<file path="config.mk">
export PLATFORM = ihp-sg13g2
export DESIGN_NAME = instr_fetch_seq
export DESIGN_NICKNAME = d
export VERILOG_FILES = /design/src/rtl/instr_fetch_seq.sv
export SDC_FILE = /design/constraint.sdc
export NUM_CORES = 1
export LEC_CHECK = 0
export BUFFER_PORTS_ARGS = -buffer_cell sg13g2_buf_2
export CAP_MARGIN = 20
export CORE_AREA = 22 22 85 88
export CTS_CLUSTER_DIAMETER = 100
export DETAILED_ROUTE_END_ITERATION = 12
export DIE_AREA = 0 0 107 110
export GPL_TIMING_DRIVEN = 1
export PLACE_DENSITY = 0.88
export SLEW_MARGIN = 20
export SYNTH_ARGS = -nofsm -noshare
export SYNTH_HDL_FRONTEND = slang
export SYNTH_SLANG_ARGS = --single-unit
</file>
<file path="constraint.sdc">
create_clock -name clk -period 1.71 [get_ports clk]
set_input_delay 0.513 -clock clk [delete_from_list [all_inputs] [get_ports clk]]
set_output_delay 0.513 -clock clk [all_outputs]
set_load 0.02 [all_outputs]
</file>
<file path="src/rtl/instr_fetch_seq.sv">
// rtl/instr_fetch_seq.sv - byte-serial instruction fetch sequencer
//
// Fetches four consecutive bytes from a byte-wide instruction memory port and
// drives the write side of the instruction register. The register assembles a
// big-endian word: byte k=0 (address pc) lands in bits 31:24 via IRWrite[0],
// and byte k=3 (address pc+3) lands in bits 7:0 via IRWrite[3].
//
// Ports:
//   clk, rst_n          clock, asynchronous active-low reset
//   start, pc           fetch request and instruction byte address
//   busy, done          fetch in progress / one-cycle pulse on completion
//   mem_rd, mem_addr    read request and byte address (pc + k, wraps mod 2^AW)
//   mem_ack, mem_rdata  read data valid strobe and read byte
//   IRWrite             one-hot byte write strobe to the instruction register
//   instr8bit_top       registered byte being written
//   fetch_en            assembled word valid (held high in DONE)
//   fetch_err           memory timeout flag
//
// Optional feature: define FETCH_TIMEOUT_EN to enable the per-byte mem_ack
// timeout and the ERR state. Without it REQ waits indefinitely.

module instr_fetch_seq #(
  parameter int AW          = 8,
  parameter int TIMEOUT_CYC = 15
) (
  input  logic          clk,
  input  logic          rst_n,
  input  logic          start,
  input  logic [AW-1:0] pc,
  output logic          busy,
  output logic          done,
  output logic          mem_rd,
  output logic [AW-1:0] mem_addr,
  input  logic          mem_ack,
  input  logic [7:0]    mem_rdata,
  output logic [3:0]    IRWrite,
  output logic [7:0]    instr8bit_top,
  output logic          fetch_en,
  output logic          fetch_err
);

`ifdef FETCH_TIMEOUT_EN
  typedef enum logic [2:0] {
    S_IDLE  = 3'd0,
    S_REQ   = 3'd1,
    S_WRITE = 3'd2,
    S_DONE  = 3'd3,
    S_ERR   = 3'd4
  } state_t;
`else
  typedef enum logic [2:0] {
    S_IDLE  = 3'd0,
    S_REQ   = 3'd1,
    S_WRITE = 3'd2,
    S_DONE  = 3'd3
  } state_t;
`endif

  state_t        state_q, state_d;
  logic [1:0]    k_q, k_d;
  logic [AW-1:0] addr_q, addr_d;
  logic [7:0]    byte_q, byte_d;
  logic          done_q, done_d;

`ifdef FETCH_TIMEOUT_EN
  localparam int CW = $clog2(TIMEOUT_CYC + 1);
  logic [CW-1:0] cnt_q, cnt_d;
`endif

  always_ff @(posedge clk or negedge rst_n) begin
    if (!rst_n) begin
      state_q <= S_IDLE;
      k_q     <= 2'd0;
      addr_q  <= '0;
      byte_q  <= 8'd0;
      done_q  <= 1'b0;
`ifdef FETCH_TIMEOUT_EN
      cnt_q   <= '0;
`endif
    end else begin
      state_q <= state_d;
      k_q     <= k_d;
      addr_q  <= addr_d;
      byte_q  <= byte_d;
      done_q  <= done_d;
`ifdef FETCH_TIMEOUT_EN
      cnt_q   <= cnt_d;
`endif
    end
  end

  always_comb begin
    state_d  = state_q;
    k_d      = k_q;
    addr_d   = addr_q;
    byte_d   = byte_q;
    busy     = 1'b0;
    mem_rd   = 1'b0;
    IRWrite  = 4'b0000;
    fetch_en = 1'b0;
`ifdef FETCH_TIMEOUT_EN
    fetch_err = 1'b0;
    // Counter only advances while waiting in REQ; every other state rearms it.
    cnt_d     = '0;
`endif

    case (state_q)
      S_IDLE: begin
        if (start) begin
          state_d = S_REQ;
          k_d     = 2'd0;
          addr_d  = pc;
        end
      end

      S_REQ: begin
        busy   = 1'b1;
        mem_rd = 1'b1;
        if (mem_ack) begin
          byte_d  = mem_rdata;
          state_d = S_WRITE;
        end
`ifdef FETCH_TIMEOUT_EN
        else if (cnt_q == CW'(TIMEOUT_CYC - 1)) begin
          state_d = S_ERR;
        end else begin
          cnt_d = cnt_q + 1'b1;
        end
`endif
      end

      S_WRITE: begin
        busy    = 1'b1;
        IRWrite = 4'b0001 << k_q;
        if (k_q == 2'd3) begin
          state_d = S_DONE;
        end else begin
          // Address advances only when re-entering REQ, so it is stable
          // for the whole time mem_rd is high.
          k_d     = k_q + 2'd1;
          addr_d  = addr_q + 1'b1;
          state_d = S_REQ;
        end
      end

      S_DONE: begin
        fetch_en = 1'b1;
        if (start) begin
          state_d = S_REQ;
          k_d     = 2'd0;
          addr_d  = pc;
        end
      end

`ifdef FETCH_TIMEOUT_EN
      S_ERR: begin
        fetch_err = 1'b1;
        if (start) begin
          state_d = S_REQ;
          k_d     = 2'd0;
          addr_d  = pc;
        end
      end
`endif

      default: state_d = S_IDLE;
    endcase

    // Pulse only on the transition into DONE, not while it is held.
    done_d = (state_d == S_DONE) && (state_q != S_DONE);
  end

`ifndef FETCH_TIMEOUT_EN
  // No timeout logic: the flag is constant low for any legal TIMEOUT_CYC.
  assign fetch_err = (TIMEOUT_CYC < 0);
`endif

  assign done          = done_q;
  assign mem_addr      = addr_q;
  assign instr8bit_top = byte_q;

endmodule

</file>
<file path="ihp-sg13g2_excerpts/config.mk">
# Excerpt of ihp-sg13g2/config.mk
# A value set with ?= is a default, which the design's own settings replace.
export DONT_USE_CELLS += \
sg13g2_lgcp_1 \
sg13g2_sighold \
sg13g2_slgcp_1 \
sg13g2_dfrbp_2
export IO_PLACER_V ?= Metal2
export IO_PLACER_H ?= Metal3
export CORE_MARGIN ?= 17.5
export PLACE_DENSITY ?= 0.65
export MIN_ROUTING_LAYER    ?= Metal2
export MAX_ROUTING_LAYER    ?= Metal5
</file>
<file path="ihp-sg13g2_excerpts/tech.lef">
# Excerpt of ihp-sg13g2/lef/sg13g2_tech.lef
LAYER Metal1
  TYPE ROUTING ;
  DIRECTION HORIZONTAL ;
  PITCH 0.42 ;
  WIDTH 0.16 ;
END Metal1
LAYER Metal2
  TYPE ROUTING ;
  DIRECTION VERTICAL ;
  PITCH 0.48 ;
  WIDTH 0.20 ;
END Metal2
LAYER Metal3
  TYPE ROUTING ;
  DIRECTION HORIZONTAL ;
  PITCH 0.42 ;
  WIDTH 0.20 ;
END Metal3
LAYER Metal4
  TYPE ROUTING ;
  DIRECTION VERTICAL ;
  PITCH 0.48 ;
  WIDTH 0.20 ;
END Metal4
LAYER Metal5
  TYPE ROUTING ;
  DIRECTION HORIZONTAL ;
  PITCH 0.42 ;
  WIDTH 0.20 ;
END Metal5
# Excerpt of ihp-sg13g2/lef/sg13g2_stdcell.lef
SITE CoreSite
  CLASS CORE ;
  SIZE 0.48 BY 3.78 ;
END CoreSite
</file>
<file path="ihp-sg13g2_excerpts/setRC.tcl">
# Excerpt of ihp-sg13g2/setRC.tcl
# kohm/um and pF/um, for estimates until the routed wires are extracted.
set_layer_rc -layer Metal2 -resistance 2.53519E-03 -capacitance 1.69121E-04
set_layer_rc -layer Metal3 -resistance 1.54329E-03 -capacitance 1.82832E-04
set_layer_rc -layer Metal4 -resistance 6.31424E-04 -capacitance 1.66454E-04
set_layer_rc -layer Metal5 -resistance 6.84051E-04 -capacitance 8.57431E-05
set_wire_rc -signal -resistance 2.07259E-03 -capacitance 1.73072E-04
set_wire_rc -clock -resistance 2.48603E-03 -capacitance 1.44812E-04
</file>
<file path="ihp-sg13g2_excerpts/cells.lib">
/* Parts of the Liberty data used for synthesis and timing (excerpt, values as in the source).
   Cells: for some kinds of gate, the type with the most instances after synthesis (run 1). Some
   cells of the worst setup path after synthesis (run 1) are included. Delay tables are given for
   some arcs of that path. Everything else is left out. */
/* ihp-sg13g2/lib/sg13g2_stdcell_typ_1p20V_25C.lib */
library (sg13g2_stdcell_typ_1p20V_25C) {
  delay_model : table_lookup;
  capacitive_load_unit (1,pf);
  leakage_power_unit : "1pW";
  time_unit : "1ns";
  voltage_unit : "1V";
  input_threshold_pct_fall : 50;
  input_threshold_pct_rise : 50;
  nom_temperature : 25;
  nom_voltage : 1.2;
  output_threshold_pct_fall : 50;
  output_threshold_pct_rise : 50;
  slew_lower_threshold_pct_fall : 20;
  slew_lower_threshold_pct_rise : 20;
  slew_upper_threshold_pct_fall : 80;
  slew_upper_threshold_pct_rise : 80;
  operating_conditions (sg13g2_stdcell_typ_1p20V_25C) {
    process : 1;
    temperature : 25;
    voltage : 1.2;
  }
  lu_table_template (TIMING_DELAY_7x7ds1) {
    variable_1 : input_net_transition;
    variable_2 : total_output_net_capacitance;
  }
  cell (sg13g2_buf_8) {
    area : 23.5872;
    pin (X) {
      direction : "output";
      function : "A";
      timing () {
        related_pin : "A";
        timing_sense : positive_unate;
        timing_type : combinational;
        cell_rise (TIMING_DELAY_7x7ds1) {
          index_1 ("0.0186, 0.0966, 0.174, 0.3294, 0.6408, 1.263, 2.5074");
          index_2 ("0.001, 0.1872, 0.312, 0.5184, 0.864, 1.44, 2.4");
          values ( \
            "0.0558704, 0.128711, 0.172578, 0.244419, 0.365035, 0.565099, 0.898737", \
            "0.0936785, 0.167695, 0.211413, 0.283443, 0.403843, 0.604508, 0.938082", \
            "0.118276, 0.194256, 0.23788, 0.309986, 0.430223, 0.630608, 0.964049", \
            "0.153844, 0.234287, 0.277558, 0.348997, 0.468887, 0.668695, 1.00243", \
            "0.202884, 0.292883, 0.335451, 0.406911, 0.526009, 0.725633, 1.05896", \
            "0.269509, 0.377137, 0.419155, 0.489546, 0.608051, 0.806617, 1.13888", \
            "0.359444, 0.487487, 0.536873, 0.606497, 0.725066, 0.923544, 1.25452" \
          );
        }
      }
    }
    pin (A) {
      direction : "input";
      capacitance : 0.00856578;
      rise_capacitance : 0.00870885;
      fall_capacitance : 0.00842272;
    }
  }
  cell (sg13g2_dfrbpq_1) {
    area : 48.9888;
    cell_leakage_power : 510.516;
    pin (Q) {
      direction : "output";
      function : "IQ";
    }
    pin (CLK) {
      direction : "input";
      capacitance : 0.00276968;
      rise_capacitance : 0.00296935;
      fall_capacitance : 0.00253673;
    }
    pin (D) {
      direction : "input";
      capacitance : 0.00141962;
      rise_capacitance : 0.00140953;
      fall_capacitance : 0.00142972;
    }
    pin (RESET_B) {
      direction : "input";
      capacitance : 0.00508666;
      rise_capacitance : 0.00509659;
      fall_capacitance : 0.00507838;
    }
    ff (IQ,IQN) {
      clear : "RESET_B'";
      clocked_on : "CLK";
      next_state : "D";
    }
  }
  cell (sg13g2_inv_1) {
    area : 5.4432;
    cell_leakage_power : 63.0032;
    pin (Y) {
      direction : "output";
      function : "!(A)";
    }
    pin (A) {
      direction : "input";
      capacitance : 0.00286745;
      rise_capacitance : 0.0029192;
      fall_capacitance : 0.00281571;
    }
  }
  cell (sg13g2_nand2_1) {
    area : 7.2576;
    cell_leakage_power : 81.2456;
    pin (Y) {
      direction : "output";
      function : "!(A*B)";
    }
    pin (A) {
      direction : "input";
      capacitance : 0.00288593;
      rise_capacitance : 0.00292764;
      fall_capacitance : 0.00284422;
    }
    pin (B) {
      direction : "input";
      capacitance : 0.00297812;
      rise_capacitance : 0.00309603;
      fall_capacitance : 0.0028602;
    }
  }
  cell (sg13g2_nor2_1) {
    area : 7.2576;
    pin (Y) {
      direction : "output";
      function : "!(A+B)";
      timing () {
        related_pin : "B";
        timing_sense : negative_unate;
        timing_type : combinational;
        cell_rise (TIMING_DELAY_7x7ds1) {
          index_1 ("0.0186, 0.0966, 0.174, 0.3294, 0.6408, 1.263, 2.5074");
          index_2 ("0.001, 0.0234, 0.039, 0.0648, 0.108, 0.18, 0.3");
          values ( \
            "0.0354437, 0.167884, 0.257977, 0.406183, 0.654438, 1.06774, 1.75696", \
            "0.0583183, 0.203188, 0.293381, 0.442158, 0.690831, 1.10461, 1.79402", \
            "0.0706742, 0.236449, 0.327929, 0.476635, 0.725244, 1.14, 1.82824", \
            "0.0875366, 0.294866, 0.395804, 0.54924, 0.798443, 1.21217, 1.90141", \
            "0.110238, 0.382659, 0.507416, 0.682432, 0.944948, 1.36212, 2.05097", \
            "0.139966, 0.503209, 0.664244, 0.885028, 1.19355, 1.64636, 2.34522", \
            "0.178398, 0.659607, 0.878351, 1.16965, 1.5666, 2.11326, 2.89652" \
          );
        }
      }
    }
    pin (A) {
      direction : "input";
      capacitance : 0.00304068;
      rise_capacitance : 0.00301218;
      fall_capacitance : 0.00306918;
    }
    pin (B) {
      direction : "input";
      capacitance : 0.00291906;
      rise_capacitance : 0.00299277;
      fall_capacitance : 0.00284534;
    }
  }
  cell (sg13g2_o21ai_1) {
    area : 9.072;
    cell_leakage_power : 126.64;
    pin (Y) {
      direction : "output";
      function : "!((A1+A2)*B1)";
    }
    pin (A1) {
      direction : "input";
      capacitance : 0.00337155;
      rise_capacitance : 0.00346418;
      fall_capacitance : 0.00327892;
    }
    pin (A2) {
      direction : "input";
      capacitance : 0.0033406;
      rise_capacitance : 0.00352754;
      fall_capacitance : 0.00315366;
    }
    pin (B1) {
      direction : "input";
      capacitance : 0.00320963;
      rise_capacitance : 0.00329962;
      fall_capacitance : 0.00311964;
    }
  }
}
</file>
; Word level (Yosys, flattened, before mapping)
; Index checks and enable logic that the tools add are counted.
[word_totals]
regBits = 22
inputBits = 20
out_inout_bits = 25
elab_cells = 37
[op_classes]
n_addsub = 2
eq_ne = 8
n_shift = 1
muxes = 14
n_reduce_logical = 7
[op_table]
columns = op, n
row1 = 2-to-1 mux 8 bit, 2
row2 = one-hot mux 8 bit (2 select lines), 1
row3 = "== test 3 x 2 -> 1 bit, second input constant", 3
row4 = one-hot mux 3 bit (3 select lines), 1
row5 = "adder 8 x 1 -> 8 bit, second input constant", 1
row6 = 2-to-1 mux 2 bit, 3
row7 = 2-to-1 mux 3 bit, 2
row8 = 2-to-1 mux 4 bit, 1
row9 = one-hot mux 2 bit (2 select lines), 1
row10 = OR reduction 2 bit, 2
row11 = "<< shifter 1 x 2 -> 4 bit, first input constant", 1
row12 = "== test 3 x 1 -> 1 bit, second input constant", 1
row13 = logical NOT 3 bit, 1
row14 = 2-to-1 mux 1 bit, 3
row15 = "!= test 3 x 2 -> 1 bit, second input constant", 1
row16 = AND reduction 3 bit, 1
row17 = "adder 2 x 1 -> 2 bit, second input constant", 1
row18 = "== test 2 bit, second input constant", 1
row19 = "!= test 2 x 1 -> 1 bit, second input constant", 1
row20 = "!= test 2 bit, second input constant", 1
row21 = AND reduction 2 bit, 1
row22 = nonzero test 2 bit, 1
row23 = logical AND 1 bit, 1

; Depth between registers and ports, before layout
; Gate-level depths: netlist (run 1).
[depth]
ltp_word = 5
ltp_mapped = 7
depth_no_buf = 4

; Worst setup path after synthesis (run 1)
; OpenSTA, ideal clock, no wires.
[synth_path]
path_kind = reg2out
startpoint = reg state_q[1]
endpoint = out IRWrite[0]
arrival_time_ns = 0.780
required_ns = 1.197
slack_ns = 0.417
stages_incl_launch_ff = 7
path_buffers = 3
path_cell_list = dfrbpq_1 buf_8 nor2b_2 buf_8 buf_4 nand2_1 nor2_1
[synth_between]
elab_chain_cells = 2
[synth_lines]
columns = element, line_no
row1 = from (decl), 59  ; state_t state_q, state_d;
row2 = from (signal assigned), 81  ; state_q <= state_d;
row3 = == test 3 x 2 -> 1 bit, 107  ; case (state_q)
row4 = 2-to-1 mux 4 bit, 107
row5 = to (decl), 36  ; output logic [3:0] IRWrite,
; Every way passes these cells.

; Worst setup path in the final report (run 1)
[layout_path]
startpoint = reg state_q[1]
endpoint = out IRWrite[3]
; Same word-level chain as after synthesis.

; Use of the excerpt's cells after synthesis (run 1)
[synth_cells_by_type]
columns = cell_type, n, total_area_um2
row1 = dfrbpq_1, 21, 1028.8
row2 = o21ai_1, 20, 181.4
row3 = inv_1, 12, 65.3
row4 = nand2_1, 9, 65.3
row5 = nor2_1, 6, 43.5
row6 = buf_8, 2, 47.2
row7 = other types (20), 55, 640.2
row8 = total, 125, 2071.8

; Worst setup path after synthesis (run 1), arc by arc
; OpenSTA, ideal clock, no wires.
[synth_launch]
path_kind = reg2out
launch_clock_arrival_ns = 0.0000
[synth_arcs]
columns = cell_type, pins, edge_in_out, input_transition_ns, output_load_pF, cell_delay_ns
row1 = dfrbpq_1, CLK -> Q, rise -> rise, 0.0000, 0.0087, 0.1698
row2 = buf_8, A -> X, rise -> rise, 0.0467, 0.0330, 0.0821
row3 = nor2b_2, B_N -> Y, rise -> rise, 0.0310, 0.0087, 0.1074
row4 = buf_8, A -> X, rise -> rise, 0.0661, 0.0286, 0.0898
row5 = buf_4, A -> X, rise -> rise, 0.0298, 0.0320, 0.1022
row6 = nand2_1, B -> Y, rise -> fall, 0.0489, 0.0060, 0.0663
row7 = nor2_1, B -> Y, fall -> rise, 0.0527, 0.0200, 0.1624
[synth_capture]
arrival_time_ns = 0.7800
required_ns = 1.1970
slack_ns = 0.4170

==> results of run 1 <==
## routing by layer
layer	global-route usage [%]	vias to the layer above	wire [um]
Metal5	0	-	0
Metal4	0	0	37
Metal3	9.36	11	2070
Metal2	12.7	469	2250
Metal1	-	540	-
## cell families after synthesis
logic type / Yosys count
AND/OR/NAND/NOR: 44
multiplexers: 8
flip-flops: 21
buffers and inverters: 20
other: 1
AO/OA/AOI/OAI: 31
## power by group
part,total (mW),switching [mW],internal [mW]
clock,0.171,0.107,0.0637
sequential,1.07,0.107,0.967
combinational,0.864,0.502,0.362
total,2.11,0.717,1.39
## cell usage in the layout (no fill, tap or decap)
cell type	Yosys	layout
and3_1	4	4
buf_1	3	8
nand2_1	9	9
a21o_1	2	2
nor3_1	2	2
mux2_1	8	8
dfrbpq_1	21	21
nand3_1	5	5
nor2b_2	1	1
nand4_1	1	1
tielo	1	1
a21oi_1	1	1
or2_1	5	5
nor2_1	6	6
o21ai_1	20	20
nor4_1	2	2
nand2_2	2	2
nor2_2	1	1
inv_1	12	15
nand2b_2	1	1
a22oi_1	7	7
and2_1	1	1
nand2b_1	4	4
a221oi_1	1	1
buf_2	0	48
## cell type report
class                   count  area share [%]
clock inverters             3           0.661
clock buffers               5            1.84
tie cells                   1           0.294
repair buffers             51            18.1
multi-input cells          83            34.8
inverters                  12            2.65
flip-flops and latches     21            41.7
## final timing paths
| kind | start | end | slack [ps] | cells after the start |
|---|---|---|---|---|
| min reg2reg | mem_addr[7] | mem_addr[7] | 320 | 2 |
| max | state_q[1] | IRWrite[3] | 200 | 4 |
| max in group asynchronous | rst_n | state_q[1] | 850 | 2 |
| min in group asynchronous | rst_n | mem_addr[4] | 550 | 1 |
| max reg2reg | state_q[1] | mem_addr[4] | 490 | 6 |
| min | mem_addr[7] | mem_addr[7] | 320 | 2 |
## state kept, by name, indices dropped and copies added (netlist names)
signal	cells
instr8bit_top	8
mem_addr	8
k_q	2
state_q	2
done	1
## worst max-delay path: cells and delay by family, from the launching register on
family | cells | cell delay (ps)
buf+inv | 2 | 310
simple gates | 2 | 290
flops | 1 | 200
## through the flow
| stage | setup WS, ps | cells | utilization (%) |
|---|---|---|---|
| global placement | 473 | 168 | 59.6 |
| global route | 47.4 | 176 | 61.1 |
| floorplan | 417 | 125 | - |
| detailed placement | 433 | 168 | 59.6 |
| CTS | 201 | 176 | 61.1 |
| finish | 203 | 176 | 61.1 |
==> impl_metrics.csv, run 1 <==
group,metric,value,unit
timing,fin_crit_sh,88.1,%
worst_setup_path,crit_fanout,8,
synthesis,syn_area,2070,um2
worst_setup_path,start_kind,"register",
clock_tree,clk_pin_slew,60,ps
synthesis,netlist_instances,125,
min_path,worstHoldPathType,"reg2reg",
layout,layout.nets,195,
timing,drv_fanout,0,
die,ios,45,
synthesis,ys_types,26,
power_and_ir_drop,p_leak,112,nW
flow_run,maxCapViolations,0,
die,die-area,11800,um2
worst_setup_path,arrival,990,ps
route,vias,1020,
clock_tree,cts_tree,"built",
worst_setup_path,cp_slowest_stage_delay,200,ps
die,fp-row-count,17,
clock_tree,cts-htree-levels,2,
clock_tree,cts_sinks,21,
grt,track_usage,5.43,%
grt,antenna_found_initial,0,
worst_setup_path,critical_path_class,"reg2out",
power_and_ir_drop,power.total,2.11,mW
route,viasPerCell,5.80,
synthesis,ys.flop_type,"dfrbpq_1",
grt,grt-ovfl-total,0,
route,wl_per_cell,24.8,um
placed_design,place_hpwl,3.54,mm
placed_design,gp_congestion,0.525,
timing,worst_pin_slew,298,ps
worst_setup_path,crit_required,1200,ps
power_and_ir_drop,ir_drop,5480,uV
layout,final_layout_size_suffix_gt1_share,30.1,%
timing,maxSlewHeadroom,88.1,%
layout,regArea,1030,um2
route,ant_nets,0,
layout,syn_to_final_growth,19.2,%
synthesis,synth_xor_area_share,0,%
synthesis,ys_seq_area_share,49.7,%
die,start_util,51.3,%
route,wirelength,4.36,mm
die,core-area,4040,um2
synthesis,synth_comb_area_leader,"simple AND/OR/NAND/NOR gates",
grt,grt_start_max_net_pins,9,
clock_tree,cts-root-buf,"buf_2",
placed_design,post_dp_cell_area,2410,um2
clock_tree,cts_resized,0,
die,die_x,107,um
timing,period_minus_slack,1510,ps
synthesis,muxShareOfSynthArea,7.01,%
synthesis,yosys.area.top_type,"dfrbpq_1",
timing,holdWs,321,ps
clock_tree,insertion_delay,200,ps
synthesis,yosysTopAreaCellShare,49.7,%
grt,grt_pass1_wl,6.82,mm
timing,setup_viol,0,
timing,rsz0062_at_grt,"false",
layout,diodes,0,
synthesis,synth.area.top_cells,"dfrbpq_1 (50%), o21ai_1 (8.8%), mux2_1 (7.0%), a22oi_1 (3.7%), inv_1 (3.2%)",
clock_tree,clockBufferDepth,2,
layout,nFillCells,219,
worst_setup_path,path_cells,"buf_1 > nand3_1 > nor2_1 > buf_2",
layout,multi_input_area,858,um2
synthesis,synth-seq-cells,21,
timing,fin_skew,7.76,ps
synthesis,yosysMostFrequentCell,"dfrbpq_1",
grt,grt_pass1_vias,1080,
worst_setup_path,cp_slowest_cell,"dfrbpq_1",
route,first_pass_iters,4,
synthesis,synth_common_cells,"dfrbpq_1 (21), o21ai_1 (20), inv_1 (12)",
die,die_h,110,um
timing,tns,0,ps
worst_setup_path,end_kind,"output pin",
clock_tree,postCtsHoldBufs,0,
synthesis,syn_nets,145,
status,outcome,"finished, final reports clean",
clock_tree,cts_made_buffers,5,
synthesis,synth-compound-area-share,14.8,%
timing,hold_viol_final,0,
placed_design,portBuffers,43,
synthesis,syn_avg_cell_area,16.6,um2
route,drc,0,
timing,timing.fmax,664,MHz
die,nWellTaps,0,
power_and_ir_drop,power_density,854,nW/um2
route,drtIter0Drc,56,
clock_tree,cts_setup_buffers,0,
synthesis,yosys.area_share.simple,19.6,%
layout,stdcell_area,2470,um2
synthesis,yosys_warnings,1,
timing,slew_viol_final,0,
(Power assumes the default switching activity.)
==> run 2: changes to the inputs <==
--- a/config.mk
+++ b/config.mk
@@ -8,6 +8,7 @@
 export BUFFER_PORTS_ARGS = -buffer_cell sg13g2_buf_2
 export CAP_MARGIN = 20
 export CORE_AREA = 22 22 85 88
+export CTS_BUF_LIST = sg13g2_buf_8
 export CTS_CLUSTER_DIAMETER = 100
 export DETAILED_ROUTE_END_ITERATION = 12
 export DIE_AREA = 0 0 107 110
==> impl_metrics.csv, run 2 (synthesized netlist as in run 1, its figures left out) <==
group,metric,value,unit
grt,track_usage,5.35,%
min_path,worstHoldPathType,"reg2reg",
die,start_util,51.3,%
layout,syn_to_final_growth,22.7,%
clock_tree,insertion_delay,140,ps
die,die_x,107,um
worst_setup_path,worstSetupStartpoint,"state_q[1]",
route,viasPerCell,5.77,
grt,grt_pass1_vias,1072,
route,ant_nets,0,
power_and_ir_drop,ir_drop,5090,uV
worst_setup_path,cp_slowest_cell,"dfrbpq_1",
die,core-area,4040,um2
layout,final_util,62.9,%
timing,fin_skew,2.52,ps
placed_design,portBuffers,43,
clock_tree,clockBufferDepth,2,
layout,layout_common_cells,"buf_2 (43), dfrbpq_1 (21), o21ai_1 (20), inv_1 (15), nand2_1 (9)",
placed_design,post_dp_cell_area,2410,um2
worst_setup_path,critical_path_class,"reg2out",
placed_design,preCtsSetupSlack,433,ps
timing,setup_viol,0,
layout,stdcell_area,2540,um2
placed_design,gp_congestion,0.525,
route,drtIter0Drc,73,
die,die_h,110,um
route,wirelength,4.33,mm
route,top_layer,"Metal4",
die,fp-row-count,17,
clock_tree,cts-htree-levels,2,
status,outcome,"finished, final reports clean",
power_and_ir_drop,power_density,904,nW/um2
timing,setup_ws,279,ps
die,ios,45,
die,die-area,11800,um2
route,wl_per_cell,24.6,um
layout,nFillCells,213,
flow_run,maxCapViolations,0,
worst_setup_path,r2r-start,"state_q[1]",
worst_setup_path,arrival,920,ps
route,first_pass_iters,4,
layout,final_layout_size_suffix_gt1_share,30.1,%
timing,worst_pin_slew,294,ps
timing,timing.fmax,699,MHz
worst_setup_path,path_cells,"buf_1 > nand3_1 > nor2_1 > buf_2",
layout,layout.nets,195,
layout,diodes,0,
grt,grt_start_max_net_pins,9,
clock_tree,cts_resized,0,
timing,tns,0,ps
clock_tree,cts_tree,"built",
timing,rsz0062_at_grt,"false",
min_path,min_from,"mem_addr[7]",
worst_setup_path,crit_fanout,8,
route,route.metal4.wl,31,um
die,nWellTaps,0,
grt,grt_pass1_wl,6.79,mm
clock_tree,clk_pin_slew,30,ps
grt,grt-ovfl-total,0,
timing,fin_crit_sh,83.7,%
timing,maxSlewHeadroom,88.3,%
layout,final_common_cell,"buf_2",
clock_tree,cts_made_buffers,5,
timing,slew_viol_final,0,
worst_setup_path,start_kind,"register",
worst_setup_path,crit_required,1200,ps
route,metal3_length,2.06,mm
timing,drv_fanout,0,
clock_tree,postCtsHoldBufs,0,
route,vias,1015,
clock_tree,cts-root-buf,"buf_8",
route,drc,0,
route,metal2Wirelength,2.23,mm
worst_setup_path,cp_slowest_stage_delay,190,ps
timing,hold_viol_final,0,
timing,period_minus_slack,1430,ps
clock_tree,cts_setup_buffers,0,
clock_tree,cts_sinks,21,
placed_design,place_hpwl,3.54,mm
grt,antenna_found_initial,0,
worst_setup_path,end_kind,"output pin",
power_and_ir_drop,p_leak,110,nW
==> run 2: changes by cell type in the layout (fill, tap and decap cells not counted) <==
cell	previous run	this run
buf_8	0	5
buf_2	48	43
==> run 2: power breakdown <==
| part | internal, mW | switching [mW] |
|---|---|---|
| combinational | 0.362 | 0.503 |
| sequential | 0.974 | 0.108 |
| clock | 0.221 | 0.129 |
==> run 2: critical path: cells and delay by family, from the launching register on <==
kind	cells	cell delay (ps)
DFF	1	190
and+or+nand+nor	2	290
buffers and inverters	2	300
==> run 2: cell type report <==
class | instances | area, um2 | area share [%]
tie cells | 1 | 7.26 | 0.286
inverters | 12 | 65.3 | 2.57
clock buffers | 5 | 118 | 4.64
flip-flops and latches | 21 | 1030 | 40.5
clock inverters | 3 | 16.3 | 0.642
multi-input cells | 83 | 858 | 33.8
repair buffers | 51 | 448 | 17.6
==> run 2: routing by layer <==
| metal | track usage, % | up-vias |
|---|---|---|
| Metal3 | 9.11 | 10 |
| Metal5 | 0 | - |
| Metal2 | 12.6 | 464 |
| Metal4 | 0 | 0 |
| Metal1 | - | 541 |
==> run 2: per-stage QoR <==
stage          power, mW  hold WS, ps  std cells
6_report            2.30          315        176
4_1_cts             2.31          316        176
3_5_place_dp        1.95          306        168
3_3_place_gp        1.92          298        168
2_1_floorplan       1.68          309        125
5_1_grt             2.42          333        176
==> run 2: worst paths after layout <==
| check | end | slack [ps] | cells after the start |
|---|---|---|---|
| worst max-delay path | IRWrite[3] | 280 | 4 |
| worst min-delay path | mem_addr[7] | 320 | 2 |
| worst max register to register | mem_addr[4] | 500 | 6 |
| worst min register to register | mem_addr[7] | 320 | 2 |
| max in group asynchronous | done | 790 | 2 |
| min in group asynchronous | mem_addr[4] | 610 | 1 |
==> run 3: changes to the inputs <==
--- a/config.mk
+++ b/config.mk
@@ -7,13 +7,13 @@
 export LEC_CHECK = 0
 export BUFFER_PORTS_ARGS = -buffer_cell sg13g2_buf_2
 export CAP_MARGIN = 20
-export CORE_AREA = 22 22 85 88
+export CORE_MARGIN = 22
+export CORE_UTILIZATION = 47
 export CTS_BUF_LIST = sg13g2_buf_8
 export CTS_CLUSTER_DIAMETER = 100
 export DETAILED_ROUTE_END_ITERATION = 12
-export DIE_AREA = 0 0 107 110
 export GPL_TIMING_DRIVEN = 1
-export PLACE_DENSITY = 0.88
+export PLACE_DENSITY = 0.82
 export SLEW_MARGIN = 20
 export SYNTH_ARGS = -nofsm -noshare
 export SYNTH_HDL_FRONTEND = slang
==> constraint.sdc (replaced) <==
create_clock -name clk -period 1.28 [get_ports clk]
set_input_delay 0.384 -clock clk [delete_from_list [all_inputs] [get_ports clk]]
set_output_delay 0.384 -clock clk [all_outputs]
set_load 0.02 [all_outputs]
==> impl_metrics.csv, run 3 (synthesized netlist as in run 1, its figures left out) <==
group,metric,value,unit
timing,tns,0,ps
grt,grt_pass1_vias,1098,
route,first_pass_iters,4,
clock_tree,cts_setup_buffers,0,
layout,final_layout_size_suffix_gt1_share,29.8,%
min_path,worstHoldPathType,"reg2reg",
layout,regArea,1030,um2
layout,layout.nets,197,
route,ant_nets,0,
timing,fin_crit_sh,92.7,%
timing,drv_fanout,0,
layout,nFillCells,233,
layout,final_util,60.1,%
layout,diodes,0,
worst_setup_path,start_kind,"register",
clock_tree,cts_made_buffers,5,
grt,grt_start_max_net_pins,9,
worst_setup_path,crit_required,900,ps
timing,maxSlewHeadroom,89.1,%
power_and_ir_drop,p_comb_share,36.9,%
timing,fin_skew,1.30,ps
worst_setup_path,arrival,800,ps
die,start_util,48.7,%
route,drc,0,
route,drtIter0Drc,73,
worst_setup_path,cp_slowest_stage_delay,240,ps
worst_setup_path,crit_fanout,6,
die,nWellTaps,0,
worst_setup_path,cp_slowest_cell,"dfrbpq_1",
route,route.metal4.wl,143,um
grt,grt-ovfl-total,0,
clock_tree,postCtsHoldBufs,0,
route,wirelength,4.57,mm
clock_tree,cts_sinks,21,
flow_run,maxCapViolations,0,
worst_setup_path,end_kind,"output pin",
timing,timing.fmax,843,MHz
timing,holdWs,320,ps
placed_design,gp_congestion,0.552,
worst_setup_path,cp_top_family,"simple AND/OR/NAND/NOR gates",
placed_design,preCtsSetupSlack,155,ps
layout,syn_to_final_growth,23.4,%
worst_setup_path,critical_path_class,"reg2out",
power_and_ir_drop,switchingPower,0.992,mW
timing,worst_pin_slew,274,ps
die,core-area,4260,um2
route,wl_per_cell,25.7,um
status,outcome,"finished, final reports clean",
power_and_ir_drop,p_int,2.08,mW
power_and_ir_drop,p_clk_share,15.3,%
power_and_ir_drop,power_density,1200,nW/um2
layout,layout_common_cells,"buf_2 (43), dfrbpq_1 (21), o21ai_1 (20), inv_1 (15), buf_1 (10)",
clock_tree,cts_resized,0,
die,fp-row-count,17,
layout,stdcell_area,2560,um2
clock_tree,cts_tree,"built",
route,viasPerCell,5.98,
route,metal3_length,2.30,mm
clock_tree,clockBufferDepth,2,
worst_setup_path,cp.buffers_inverters,1,
die,ios,45,
power_and_ir_drop,ir_drop,6750,uV
placed_design,post_dp_cell_area,2420,um2
layout,multi_input_area,858,um2
timing,setup_viol,0,
timing,hold_viol_final,0,
die,die-area,12200,um2
die,die_h,110,um
timing,setup_ws,94.0,ps
grt,antenna_found_initial,0,
timing,period_minus_slack,1190,ps
grt,track_usage,5.48,%
clock_tree,cts-root-buf,"buf_8",
route,metal2Wirelength,2.12,mm
timing,rsz0062_at_grt,"false",
timing,slew_viol_final,0,
placed_design,place_hpwl,3.66,mm
layout,final_common_cell,"buf_2",
power_and_ir_drop,p_leak,120,nW
placed_design,portBuffers,43,
power_and_ir_drop,swShare,32.3,%
grt,grt_pass1_wl,7.18,mm
power_and_ir_drop,seqPwrFrac,47.8,%
die,die_x,110,um
clock_tree,cts-htree-levels,2,
worst_setup_path,path_cells,"nor2b_2 > nand2_1 > nor2_1 > buf_2",
route,vias,1065,
route,top_layer,"Metal4",
clock_tree,clk_pin_slew,30,ps
clock_tree,insertion_delay,140,ps
[run 3: cell count changes in the layout (fill, tap and decap cells not counted)]
cell | previous run | this run
buf_1 | 8 | 10
[run 3: layout make-up]
type | count | area share (%)
Sequential cell | 21 | 40.2
Clock buffer | 5 | 4.61
Multi-Input combinational cell | 83 | 33.6
Inverter | 12 | 2.56
Clock inverter | 3 | 0.639
Timing Repair Buffer | 53 | 18.1
Tie cell | 1 | 0.284
[run 3: power by group through the flow]
stage / clock network (mW) / registers [mW] / logic (mW)
final: 0.469 / 1.47 / 1.13
after global routing: 0.505 / 1.50 / 1.25
after CTS: 0.479 / 1.47 / 1.15
after detailed placement: 0 / 1.48 / 1.14
after global placement: 0 / 1.46 / 1.12
after floorplan: 0 / 1.57 / 0.671
[run 3: final timing paths]
check	startpoint	end	cells past startpoint	slack (ps)
max in group asynchronous	rst_n	instr8bit_top[0]	2	510
max reg2reg	state_q[1]	mem_addr[6]	6	190
min	instr8bit_top[1]	instr8bit_top[1]	1	320
min in group asynchronous	rst_n	mem_addr[5]	1	480
min reg2reg	instr8bit_top[1]	instr8bit_top[1]	1	320
max	state_q[1]	IRWrite[0]	4	90
[run 3: per-stage QoR]
stage               power, mW  instances
finish                   3.07        178
global route             3.25        178
CTS                      3.10        178
detailed placement       2.61        170
global placement         2.57        170
floorplan                2.24        125
[run 3: metal layers]
metal,global-route usage [%],up-vias
Metal3,9.41,31
Metal1,-,549
Metal2,12.8,485
Metal4,0.0794,0
Metal5,0,-
[run 3: worst reg2reg max path, stage delays in order, from the launching register on]
cell	delay [ps]
dfrbpq_1	240
nor2b_2	170
buf_1	140
buf_1	180
nor2_1	60
or2_1	100
a22oi_1	80
